$ cat config.mk
export PLATFORM = ihp-sg13g2
export DESIGN_NAME = rr_arb8_flat
export DESIGN_NICKNAME = d
export VERILOG_FILES = /design/src/rtl/rr_arb8_pkg.sv /design/src/rtl/rr_arb8_if.sv /design/src/rtl/rr_arb8_dec3to8.sv /design/src/rtl/rr_arb8.sv /design/src/flat_wrapper.sv
export SDC_FILE = /design/constraint.sdc
export NUM_CORES = 1
export LEC_CHECK = 0
export BUFFER_PORTS_ARGS = -buffer_cell sg13g2_buf_2
export CORE_MARGIN = 24
export CORE_UTILIZATION = 55
export DETAILED_ROUTE_END_ITERATION = 10
export PLACE_DENSITY = 0.78
export REMOVE_ABC_BUFFERS = 1
export SYNTH_ARGS = -nofsm -noshare
export SYNTH_HDL_FRONTEND = slang
export SYNTH_SLANG_ARGS = --single-unit
$ cat constraint.sdc
create_clock -name clk -period 4.2 [get_ports clk]
set_input_delay 0.21 -clock clk [delete_from_list [all_inputs] [get_ports clk]]
set_output_delay 0.21 -clock clk [all_outputs]
set_load 0.01 [all_outputs]
$ cat src/rtl/rr_arb8_pkg.sv
// Shared types and sizes for the 8-way round-robin arbiter.
package arb_pkg;
  typedef enum logic [0:0] {IDLE, GRANT} arb_state_t;
  localparam int NREQ = 8;
  localparam int IDXW = 3;
endpackage

$ cat src/rtl/rr_arb8_if.sv
// Request/grant bundle between requesters (master) and the arbiter (slave).
interface rr_arb8_if;
  import arb_pkg::*;
  logic [NREQ-1:0] req;
  logic [NREQ-1:0] gnt;
  logic [IDXW-1:0] gnt_idx;
  logic            busy;
  logic            timeout;

  modport master (output req, input gnt, gnt_idx, busy, timeout);
  modport slave  (input req, output gnt, gnt_idx, busy, timeout);
endinterface

$ cat src/rtl/rr_arb8_dec3to8.sv
// One-hot decoder with enable; all outputs low when en=0.
module dec3to8
  import arb_pkg::*;
(
  input  logic [IDXW-1:0] din,
  input  logic            en,
  output logic [NREQ-1:0] dout
);
  for (genvar i = 0; i < NREQ; i++) begin : g_bit
    assign dout[i] = en && (din == IDXW'(i));
  end
endmodule

$ cat src/rtl/rr_arb8.sv
// 8-way round-robin arbiter with registered winner index and optional hold timeout.
module rr_arb8
  import arb_pkg::*;
#(
  parameter int MAX_HOLD = 255,
  parameter int CW       = 8
) (
  input  logic     clk,
  input  logic     rst,
  rr_arb8_if.slave bus
);
  localparam int HL = (MAX_HOLD == 0) ? 0 : MAX_HOLD - 1;

  arb_state_t      state, state_n;
  logic [IDXW-1:0] gnt_idx, gnt_idx_n, last, last_n;
  logic [CW-1:0]   hold_cnt, hold_n;
  logic [NREQ-1:0] mask, mask_n, eligible;
  logic            timeout, timeout_n;

  // Circular search beginning just after the last served requester.
  function automatic logic [IDXW-1:0] pick(input logic [NREQ-1:0] el,
                                           input logic [IDXW-1:0] lst);
    logic [IDXW-1:0] idx;
    logic            found;
    pick  = lst;
    found = 1'b0;
    for (int k = 1; k <= NREQ; k++) begin
      idx = lst + IDXW'(k);
      if (!found && el[idx]) begin
        pick  = idx;
        found = 1'b1;
      end
    end
  endfunction

  assign eligible = bus.req & ~mask;

  always_comb begin
    state_n   = state;
    gnt_idx_n = gnt_idx;
    last_n    = last;
    hold_n    = hold_cnt;
    mask_n    = mask & bus.req;
    timeout_n = 1'b0;
    case (state)
      IDLE: begin
        if (|eligible) begin
          gnt_idx_n = pick(eligible, last);
          hold_n    = '0;
          state_n   = GRANT;
        end
      end
      GRANT: begin
        if (!bus.req[gnt_idx]) begin
          last_n  = gnt_idx;
          state_n = IDLE;
        end else if (MAX_HOLD != 0 && hold_cnt == CW'(HL)) begin
          // Masked until the holder lets go of req for at least one cycle.
          timeout_n       = 1'b1;
          mask_n[gnt_idx] = 1'b1;
          last_n          = gnt_idx;
          state_n         = IDLE;
        end else if (hold_cnt != '1) begin
          hold_n = hold_cnt + 1'b1;
        end
      end
      default: state_n = IDLE;
    endcase
  end

  always_ff @(posedge clk or posedge rst) begin
    if (rst) begin
      state    <= IDLE;
      gnt_idx  <= '0;
      last     <= IDXW'(NREQ - 1);
      hold_cnt <= '0;
      mask     <= '0;
      timeout  <= 1'b0;
    end else begin
      state    <= state_n;
      gnt_idx  <= gnt_idx_n;
      last     <= last_n;
      hold_cnt <= hold_n;
      mask     <= mask_n;
      timeout  <= timeout_n;
    end
  end

  assign bus.busy    = (state == GRANT);
  assign bus.gnt_idx = gnt_idx;
  assign bus.timeout = timeout;

  dec3to8 u_dec (
    .din  (gnt_idx),
    .en   (bus.busy),
    .dout (bus.gnt)
  );
endmodule
$ cat src/flat_wrapper.sv
// flat-port wrapper written by rule: the top's interface ports become plain ports
module rr_arb8_flat import arb_pkg::*;
#(
  parameter int MAX_HOLD = 255,
  parameter int CW       = 8
)
  (clk, rst, bus_req, bus_gnt, bus_gnt_idx, bus_busy, bus_timeout);
  rr_arb8_if bus_i ();
  input  logic clk;
  input  logic rst;
  input wire logic [$bits(bus_i.req)-1:0] bus_req;
  output wire logic [$bits(bus_i.gnt)-1:0] bus_gnt;
  output wire logic [$bits(bus_i.gnt_idx)-1:0] bus_gnt_idx;
  output wire logic [$bits(bus_i.busy)-1:0] bus_busy;
  output wire logic [$bits(bus_i.timeout)-1:0] bus_timeout;
  assign bus_i.req = bus_req;
  assign bus_gnt = bus_i.gnt;
  assign bus_gnt_idx = bus_i.gnt_idx;
  assign bus_busy = bus_i.busy;
  assign bus_timeout = bus_i.timeout;
  rr_arb8 #(.MAX_HOLD(MAX_HOLD), .CW(CW)) u_core (.clk(clk), .rst(rst), .bus(bus_i));
endmodule
==> flow_metrics.py, run 1 <==
metrics = {
    "power": {
        "comb_power_share_pct": 54.4,
        "power.leakage_nw": 157,
        "vdd.ir_drop.worst_mv": 1.51,
        "power_mw": 1.12,
        "power_density_mw_per_mm2": 295,
        "power.share.switching_pct": 36.2,
        "pwr-share-seq_pct": 37.5,
        "cell_internal_pwr_mw": 0.714,
        "p_sw_mw": 0.405,
        "clockPowerShare_pct": 8.1,
    },
    "clocking": {
        "clk_pin_slew_ns": 0.04,
        "clockRootBuffer": "buf_4",
        "cts_buffers": 5,
        "ctsHtreeMaxLevel": 2,
        "cts_tree": "built",
        "clock_sinks": 24,
        "clock_path_buffers": 2,
        "worstSkewPairLatency_ns": 0.19,
        "hold_buffers": 0,
        "post-cts-setup-buffer-count": 0,
        "cts_resized": 0,
    },
    "grt": {
        "grt_util_all_layers_pct": 6.01,
        "metal4_usage_pct": 0,
        "antenna_found_initial": 0,
        "grt_max_degree": 9,
        "grt_use_metal3_pct": 9.76,
        "grt_pass1_vias": 1830,
        "grt_pass1_wl_mm": 11.1,
        "grt_use_metal2_pct": 14.9,
        "grt-busiest-layer": "Metal2",
        "grt-ovfl-total": 0,
    },
    "place": {
        "gp_congestion": 0.533,
        "place_hpwl_mm": 5.56,
        "dpl_worst_slack_ns": 2.42,
        "dp.cells": 264,
        "port_buffers": 22,
    },
    "drt": {
        "vias_per_cell": 6.81,
        "drt_drc_violations_left": 0,
        "wl_per_cell_um": 25.7,
        "antenna_left": 0,
        "drt_first_pass_iters": 4,
        "vias": 1833,
        "wirelength_mm": 6.92,
        "drtIter0Drc": 129,
    },
    "sta": {
        "fin_setup_tns_ns": 0,
        "period_share_pct": 43.5,
        "drv_fanout": 0,
        "timing.fmax_ghz": 0.547,
        "final-max-slew-violation-count": 0,
        "fin_ws_ns": 2.37,
        "finalHoldViolations": 0,
        "slew_headroom_pct": 89.5,
        "hold_slack_ns": 0.201,
        "worstMarginPinSlew_ns": 0.262,
        "finalWorstPathRequiredPeriod_ns": 1.83,
        "setup_viol": 0,
        "final.setup_skew_ns": 0.00209,
        "rsz0062_at_grt": "no",
    },
    "logic_synthesis": {
        "netlist_area_mm2": 0.00354,
        "ys_seq_area_share_pct": 33.2,
        "synth-seq-cells": 24,
        "ys_warn_count": 1,
        "yosysUniqueCellTypes": 37,
        "synthCells": 235,
        "avgSynthCellArea_um2": 15.1,
    },
    "worst_setup_path": {
        "path_delay_family": "buffers and inverters",
        "arrival_ns": 1.90,
        "path_cells": "buf_1 -> buf_1 -> buf_1 -> nor2b_1 -> a22oi_1 -> a22oi_1 -> or2_1 -> a22oi_1 -> nand3_1 -> xnor2_1 -> a21oi_1",
        "cp_data_required_time_ns": 4.27,
        "r2r_slack_ns": 2.37,
        "worst-path-buf-inv": 3,
        "cp_max_fo": 8,
        "reg2reg_to": "u_core.bus.gnt_idx[0]",
        "critical_path.endpoint": "u_core.bus.gnt_idx[0]",
        "slowest_delay_ns": 0.22,
        "crit_cells": 11,
        "start_kind": "register",
        "critical_path.startpoint": "u_core.last[0]",
        "reg2regPathDepth": 11,
        "r2r-start": "u_core.last[0]",
        "cp_slowest_cell": "dfrbpq_1",
        "crit_type": "register to register",
        "end_kind": "register",
    },
    "floorplan": {
        "die_y_um": 128,
        "die-width_um": 128,
        "initial_utilization_pct": 58.4,
        "core_mm2": 0.00606,
        "dieArea_mm2": 0.0164,
        "tapCellCount": 0,
        "rows": 20,
        "io-pin-count": 23,
    },
    "cells_and_area": {
        "syn2layout_area_growth_pct": 7.23,
        "diodes": 0,
        "fillers": 328,
        "fin_cells": 269,
        "layout-drive-gt1-share_pct": 13.8,
        "nets": 281,
    },
    "run": {
        "max_cap_viol_count": 0,
    },
    "run_status": {
        "status": "finished clean",
    },
    "worst_hold_path": {
        "hp-class": "primary input to register",
        "hp-start": "bus_req[0]",
    },
}
-- cell families after synthesis --
logic type / count (synthesis) / synth area share (%)
muxes: 23 / 16.4
and+or+nand+nor: 122 / 31.0
AOI/OAI and AO/OA: 41 / 11.5
xor gates and xnor gates: 6 / 2.46
buffers and inverters: 19 / 5.43
DFF: 24 / 33.2
-- tightest hold or removal path, stage by stage --
cell and delay (ns):
buf_2 0.07, nand2_1 0.04, o21ai_1 0.04
-- flip-flops by register name (all words and copies together) (netlist names) --
name	count
u_core.hold_cnt	8
u_core.bus.timeout	1
u_core.last	3
u_core.mask	8
u_core.bus.gnt_idx	3
u_core.bus.busy	1
-- how the worst min path moves through the flow --
stage / endpoint / slack, ns / cells after the start
3_3_place_gp: u_core.mask[5] / 0.28 / 2
3_5_place_dp: u_core.hold_cnt[7] / 0.28 / 2
2_1_floorplan: u_core.hold_cnt[6] / 0.26 / 2
5_1_grt: u_core.mask[0] / 0.18 / 3
4_1_cts: u_core.mask[0] / 0.19 / 3
6_report: u_core.mask[0] / 0.20 / 3
-- cell usage in the layout, fill, tap and decap left out, drive strengths merged --
cell | Yosys | routed
nand2 | 26 | 26
xor2 | 3 | 3
nor2 | 29 | 29
mux2 | 15 | 15
nor4 | 4 | 4
and2 | 5 | 5
or3 | 1 | 1
o21ai | 21 | 21
nand3b | 3 | 3
nand2b | 14 | 14
a21oi | 10 | 10
dfrbpq | 24 | 24
nand3 | 9 | 9
a21o | 3 | 3
nor3 | 5 | 5
xnor2 | 3 | 3
nand4 | 4 | 4
and4 | 5 | 5
or2 | 4 | 4
and3 | 1 | 1
nor2b | 10 | 10
a22oi | 5 | 5
buf | 8 | 42
or4 | 2 | 2
a221oi | 2 | 2
mux4 | 8 | 8
inv | 11 | 11
-- area by class of cell --
cell class	count	area, um2	area share (%)
Inverter	11	67.1	1.77
Multi-Input combinational cell	192	2170	57.2
Clock buffer	5	72.6	1.91
Timing Repair Buffer	37	308	8.13
Sequential cell	24	1180	31.0
-- power by group through the flow --
stage / clock network [mW] / registers [mW] / logic (mW)
4_1_cts: 0.0932 / 0.420 / 0.601
2_1_floorplan: 0 / 0.442 / 0.429
5_1_grt: 0.101 / 0.427 / 0.665
6_report: 0.0904 / 0.420 / 0.609
3_5_place_dp: 0 / 0.423 / 0.599
3_3_place_gp: 0 / 0.422 / 0.592
-- per-stage QoR --
step	util (%)	cell area, um2
2_1_floorplan	-	3410
3_5_place_dp	61.4	3720
4_1_cts	62.6	3800
5_1_grt	62.6	3800
3_3_place_gp	61.4	3720
6_report	62.6	3800
-- metal layers --
metal | wire, um | up-vias
Metal5 | 0 | -
Metal4 | 202 | 0
Metal3 | 3230 | 51
Metal2 | 3490 | 855
Metal1 | - | 927
-- cell usage after synthesis, drive strengths merged --
master	n	area, um2
a21oi	10	96.2
nand3	9	81.6
and2	5	45.4
a221oi	2	29.0
nand2b	14	138
a22oi	5	54.2
or2	4	38.1
inv	11	67.1
nor2	29	214
nand2	26	189
or3	1	12.7
mux2	15	276
xor2	3	43.5
a21o	3	38.1
o21ai	21	191
buf	8	125
and3	1	12.7
nor4	4	43.5
xnor2	3	43.5
dfrbpq	24	1180
nand3b	3	38.1
and4	5	72.6
nor2b	10	90.7
mux4	8	305
nor3	5	45.4
or4	2	30.8
nand4	4	43.5
Note: power is estimated with default switching activity, not from simulation.
==> inputs of run 2 (changes only) <==
--- a/config.mk
+++ b/config.mk
@@ -5,11 +5,12 @@
 export SDC_FILE = /design/constraint.sdc
 export NUM_CORES = 1
 export LEC_CHECK = 0
+export ABC_AREA = 1
 export BUFFER_PORTS_ARGS = -buffer_cell sg13g2_buf_2
 export CORE_MARGIN = 24
-export CORE_UTILIZATION = 55
+export CORE_UTILIZATION = 54
 export DETAILED_ROUTE_END_ITERATION = 10
-export PLACE_DENSITY = 0.78
+export PLACE_DENSITY = 0.8
 export REMOVE_ABC_BUFFERS = 1
 export SYNTH_ARGS = -nofsm -noshare
 export SYNTH_HDL_FRONTEND = slang
==> constraint.sdc (replaced) <==
create_clock -name clk -period 1.5 [get_ports clk]
set_input_delay 0.075 -clock clk [delete_from_list [all_inputs] [get_ports clk]]
set_output_delay 0.075 -clock clk [all_outputs]
set_load 0.01 [all_outputs]
==> flow_metrics.py, run 2 <==
metrics = {
    "worst_setup_path": {
        "path_cells": "xor2_1 -> buf_1 -> buf_2 -> nand2_2 -> nand2_1 -> o21ai_1 -> nor2_1 -> nand3_1 -> buf_4 -> buf_1 -> o21ai_1 -> nand2b_1 -> nand2_1",
        "start_kind": "register",
        "worst-path-buf-inv": 4,
        "cp_data_required_time_ns": 1.57,
        "reg2reg_to": "u_core.bus.gnt_idx[2]",
        "cp_max_fo": 6,
        "arrival_ns": 1.65,
        "reg2regPathDepth": 13,
        "path_delay_family": "simple AND/OR/NAND/NOR gates",
        "r2r_slack_ns": -0.07,
        "end_kind": "register",
        "crit_type": "register to register",
        "r2r-start": "u_core.last[0]",
        "slowest_delay_ns": 0.25,
        "cp_slowest_cell": "dfrbpq_2",
    },
    "sta": {
        "final-max-slew-violation-count": 0,
        "slew_headroom_pct": 90.4,
        "setup_viol": 3,
        "finalHoldViolations": 0,
        "worstMarginPinSlew_ns": 0.240,
        "fin_ws_ns": -0.0727,
        "final.setup_skew_ns": 0.00934,
        "period_share_pct": 105,
        "drv_fanout": 0,
        "timing.fmax_ghz": 0.636,
        "finalWorstPathRequiredPeriod_ns": 1.57,
        "hold_slack_ns": 0.0615,
        "rsz0062_at_grt": "yes",
        "fin_setup_tns_ns": -0.160,
    },
    "cells_and_area": {
        "diodes": 0,
        "reg_top3": "u_core.hold_cnt: 8 flops, u_core.mask: 8 flops",
        "layout-drive-gt1-share_pct": 22.7,
        "fin_cells": 379,
        "final_common_cell": "nand2_1",
        "mostFrequentLayoutCells": "nand2_1, buf_1, inv_1, nand3_1, buf_2",
        "syn2layout_area_growth_pct": 25.2,
        "nets": 391,
        "final_core_util_pct": 70.4,
    },
    "grt": {
        "grt_util_all_layers_pct": 6.15,
        "grt_pass1_wl_mm": 11.3,
        "grt-ovfl-total": 0,
        "grt_pass1_vias": 2021,
        "grt_max_degree": 9,
        "antenna_found_initial": 0,
    },
    "drt": {
        "drt_first_pass_iters": 5,
        "drt_drc_violations_left": 0,
        "wl_per_cell_um": 20.6,
        "vias_per_cell": 6.04,
        "antenna_left": 0,
        "drtIter0Drc": 206,
        "wirelength_mm": 7.82,
        "vias": 2291,
    },
    "clocking": {
        "worstSkewPairLatency_ns": 0.20,
        "hold_buffers": 0,
        "clockRootBuffer": "buf_4",
        "ctsHtreeMaxLevel": 2,
        "cts_buffers": 5,
        "clk_pin_slew_ns": 0.05,
        "clock_sinks": 24,
        "clock_path_buffers": 2,
        "cts_tree": "built",
    },
    "logic_synthesis": {
        "ys_seq_area_share_pct": 35.1,
        "synth_top_area_cell": "dfrbpq_1",
        "yosysUniqueCellTypes": 24,
        "synth_common_cells": "nand2_1, inv_1, nand3_1, nor2_1, dfrbpq_1",
        "synth_top_area_share_pct": 35.1,
        "avgSynthCellArea_um2": 11.4,
        "synth_flop_cell": "dfrbpq_1",
        "netlist_area_mm2": 0.00335,
        "netlist_top_cells_area": "dfrbpq_1, nand2_1, nand3_1",
        "ys_warn_count": 1,
        "synthCells": 294,
        "synth-seq-cells": 24,
        "synth_most_common_cell": "nand2_1",
    },
    "floorplan": {
        "io-pin-count": 23,
        "tapCellCount": 0,
        "die_y_um": 127,
        "initial_utilization_pct": 56.3,
        "die-width_um": 127,
        "rows": 20,
        "dieArea_mm2": 0.0161,
        "core_mm2": 0.00595,
    },
    "power": {
        "power.leakage_nw": 134,
        "power_density_mw_per_mm2": 967,
        "vdd.ir_drop.worst_mv": 15.8,
    },
    "run_status": {
        "violations": "setup timing",
        "status": "finished with violations",
    },
    "worst_hold_path": {
        "hold_depth": 3,
        "hp-class": "primary input to register",
        "hp-start": "bus_req[0]",
        "hold_end": "u_core.mask[0]",
    },
    "place": {
        "gp_congestion": 0.517,
        "port_buffers": 22,
        "place_hpwl_mm": 5.37,
        "dp.cells": 345,
    },
    "run": {
        "max_cap_viol_count": 0,
    },
}
==> run 2: cell types whose count changed after synthesis, sizes merged, moves of 4 or more <==
cell    previous run  this run
inv               11        50
mux4               8         0
nor2b             10         1
nand2             26        95
buf                8         3
a22oi              5         1
nand2b            14         3
mux2              15         0
a21oi             10        15
nand3              9        33
and4               5         0
==> run 2: kinds of logic after synthesis <==
group                  after synthesis  share of synthesized area [%]
flip-flops                          24                           35.1
AO/OA/AOI/OAI                       39                           10.6
XOR/XNOR                             2                          0.867
AND/OR/NAND/NOR                    176                           42.7
buffers and inverters               53                           10.7
==> run 2: how the worst max path moves through the flow <==
stage,end,slack (ns),start,cells after the start
CTS,u_core.bus.gnt_idx[2],0.005,u_core.last[0],16
global route,u_core.bus.gnt_idx[2],-0.16,u_core.last[0],16
detailed placement,u_core.bus.gnt_idx[2],-0.07,u_core.last[0],12
global placement,u_core.bus.gnt_idx[2],-0.01,u_core.last[0],15
floorplan,u_core.bus.gnt_idx[1],-0.07,u_core.last[0],12
finish,u_core.bus.gnt_idx[2],-0.07,u_core.last[0],13
==> run 2: where the power goes <==
| part | internal, mW | switching, mW |
|---|---|---|
| clock network | 0.123 | 0.137 |
| registers | 1.07 | 0.128 |
| logic | 1.06 | 1.53 |
==> run 2: repair_timing <==
action	CTS	global route
pin swaps	2	25
setup buffers	7	25
setup endpoints to repair	3	10
resized for setup	3	43
==> run 2: worst min-delay path, stage by stage <==
cell and delay [ns]:
buf_2 0.07, nand2_1 0.04, o21ai_1 0.04
==> run 2: per-stage QoR <==
step / total power [mW] / worst slack, ns / area [um2]
floorplan: 2.53 / -0.0742 / 3260
global placement: 3.18 / -0.0105 / 3700
detailed placement: 3.19 / -0.0750 / 3700
CTS: 3.52 / 0.00480 / 3840
global route: 4.36 / -0.160 / 4190
finish: 4.05 / -0.0727 / 4190
==> run 2: cell type report <==
| class | count | area [um2] |
|---|---|---|
| Multi-Input combinational cell | 217 | 1930 |
| Clock buffer | 5 | 72.6 |
| Fill cell | 303 | 1760 |
| Inverter | 50 | 283 |
| Timing Repair Buffer | 83 | 722 |
| Sequential cell | 24 | 1180 |
==> run 2: routing by layer <==
| metal | routed length, um | GRT usage (%) | up-vias |
|---|---|---|---|
| Metal5 | 0 | 0 | - |
| Metal4 | 694 | 0.206 | 0 |
| Metal3 | 3240 | 9.65 | 129 |
| Metal2 | 3890 | 15.4 | 1036 |
| Metal1 | - | - | 1126 |
==> inputs of run 3 (changes only) <==
--- a/config.mk
+++ b/config.mk
@@ -5,7 +5,7 @@
 export SDC_FILE = /design/constraint.sdc
 export NUM_CORES = 1
 export LEC_CHECK = 0
-export ABC_AREA = 1
+export ABC_AREA = 0
 export BUFFER_PORTS_ARGS = -buffer_cell sg13g2_buf_2
 export CORE_MARGIN = 24
 export CORE_UTILIZATION = 54
==> flow_metrics.py, run 3 (synthesized netlist as in run 1, its figures left out) <==
metrics = {
    "run_status": {
        "status": "finished with violations",
        "violations": "setup timing",
    },
    "cells_and_area": {
        "reg_top3": "u_core.hold_cnt: 8 flops, u_core.mask: 8 flops",
        "nets": 316,
        "final_core_util_pct": 68.6,
        "layout-drive-gt1-share_pct": 18.8,
        "fin_cells": 304,
        "diodes": 0,
        "final_common_cell": "buf_1",
        "fillers": 307,
        "mostFrequentLayoutCells": "buf_1, buf_2, nor2_1, nand2_1, dfrbpq_1",
        "syn2layout_area_growth_pct": 18.1,
    },
    "drt": {
        "drt_first_pass_iters": 4,
        "wl_per_cell_um": 25.4,
        "drtIter0Drc": 167,
        "antenna_left": 0,
        "vias_per_cell": 6.54,
        "metal2Wirelength_mm": 3.90,
        "wl_metal3_mm": 3.50,
        "wirelength_mm": 7.71,
        "vias": 1989,
        "wl_metal4_um": 314,
        "drt_drc_violations_left": 0,
    },
    "worst_setup_path": {
        "reg2regPathDepth": 11,
        "reg2reg_to": "u_core.bus.gnt_idx[2]",
        "cp_data_required_time_ns": 1.56,
        "cp_max_fo": 4,
        "r2r_slack_ns": -0.05,
        "arrival_ns": 1.60,
        "start_kind": "register",
        "end_kind": "register",
        "critical_path.startpoint": "u_core.last[0]",
        "crit_type": "register to register",
        "r2r-start": "u_core.last[0]",
    },
    "floorplan": {
        "io-pin-count": 23,
        "die_y_um": 129,
        "initial_utilization_pct": 58.1,
        "die-width_um": 129,
        "core_mm2": 0.00610,
        "tapCellCount": 0,
        "rows": 20,
        "dieArea_mm2": 0.0166,
    },
    "clocking": {
        "cts_buffers": 5,
        "clockRootBuffer": "buf_4",
        "hold_buffers": 0,
        "clock_path_buffers": 2,
        "clock_sinks": 24,
        "clk_pin_slew_ns": 0.05,
        "ctsHtreeMaxLevel": 2,
        "worstSkewPairLatency_ns": 0.19,
        "cts_tree": "built",
    },
    "worst_hold_path": {
        "hp-start": "bus_req[0]",
        "hold_depth": 3,
        "hold_end": "u_core.mask[0]",
        "hp-class": "primary input to register",
    },
    "grt": {
        "grt-ovfl-total": 0,
        "antenna_found_initial": 0,
        "grt_util_all_layers_pct": 6.29,
        "grt_pass1_vias": 2037,
        "grt_pass1_wl_mm": 11.9,
        "grt_max_degree": 9,
    },
    "run": {
        "max_cap_viol_count": 0,
    },
    "place": {
        "dp.cells": 288,
        "place_hpwl_mm": 6.04,
        "gp_congestion": 0.545,
        "port_buffers": 22,
    },
    "sta": {
        "fin_ws_ns": -0.0474,
        "setup_viol": 3,
        "final-max-slew-violation-count": 0,
        "rsz0062_at_grt": "yes",
        "finalHoldViolations": 0,
        "fin_setup_tns_ns": -0.0915,
        "worstMarginPinSlew_ns": 0.282,
        "drv_fanout": 0,
        "finalWorstPathRequiredPeriod_ns": 1.55,
        "final.setup_skew_ns": 0.00659,
        "period_share_pct": 103,
        "slew_headroom_pct": 88.7,
        "timing.fmax_ghz": 0.646,
        "hold_slack_ns": 0.0721,
    },
    "power": {
        "vdd.ir_drop.worst_mv": 5.62,
        "p_sw_mw": 1.28,
        "cell_internal_pwr_mw": 2.22,
        "pwr-share-seq_pct": 33.4,
        "clockPowerShare_pct": 7.3,
        "power.leakage_nw": 143,
        "power_density_mw_per_mm2": 836,
        "power.share.switching_pct": 36.6,
        "comb_power_share_pct": 59.2,
        "power_mw": 3.50,
    },
}
run 3: layout make-up:
cell class | count | area [um2] | share of cell area, %
flip-flops and latches | 24 | 1180 | 28.2
clock buffers | 5 | 72.6 | 1.74
repair buffers | 72 | 631 | 15.1
multi-input cells | 192 | 2230 | 53.3
inverters | 11 | 70.8 | 1.69
run 3: stage by stage:
stage          instance area [um2]  setup WS (ns)
2_1_floorplan                 3410         -0.208
3_3_place_gp                  3920         0.0210
5_1_grt                       4180         -0.124
6_report                      4180        -0.0474
3_5_place_dp                  3920        -0.0223
4_1_cts                       4030        0.00572
run 3: layer usage:
metal | track usage [%] | part of all wire, % | vias to the layer above
Metal1 | - | - | 1005
Metal2 | 14.9 | 51 | 929
Metal3 | 10.4 | 45 | 55
Metal5 | 0 | 0 | -
Metal4 | 0.399 | 4.1 | 0
run 3: worst max path at each step:
stage / to / slack, ns
2_1_floorplan: u_core.bus.gnt_idx[1] / -0.21
3_3_place_gp: u_core.bus.gnt_idx[1] / 0.02
3_5_place_dp: u_core.bus.gnt_idx[1] / -0.02
4_1_cts: u_core.bus.gnt_idx[1] / 0.006
5_1_grt: u_core.bus.gnt_idx[0] / -0.12
6_report: u_core.bus.gnt_idx[2] / -0.05
run 3: repair_timing:
action                     in CTS  in global routing
gates resized for setup         5                 15
setup endpoints to repair       1                  3
setup buffers                   1                 10
pin swaps                       2                 12
run 3: worst max-delay path, cell delays in order (launching register included):
cell and delay, ns:
dfrbpq_2 0.22, buf_2 0.12, nand3b_1 0.11, o21ai_1 0.06, buf_2 0.12, nor3_1 0.05, or4_2 0.26, buf_1 0.09
and4_1 0.11, nor3_2 0.10, a21oi_1 0.08, o21ai_1 0.10
run 3: power groups by stage:
| stage | sequential, mW | combinational [mW] | clock, mW |
|---|---|---|---|
| floorplan | 1.24 | 1.20 | 0 |
| global placement | 1.16 | 1.80 | 0 |
| detailed placement | 1.16 | 1.84 | 0 |
| CTS | 1.15 | 1.88 | 0.262 |
| global route | 1.18 | 2.24 | 0.282 |
| finish | 1.17 | 2.07 | 0.256 |
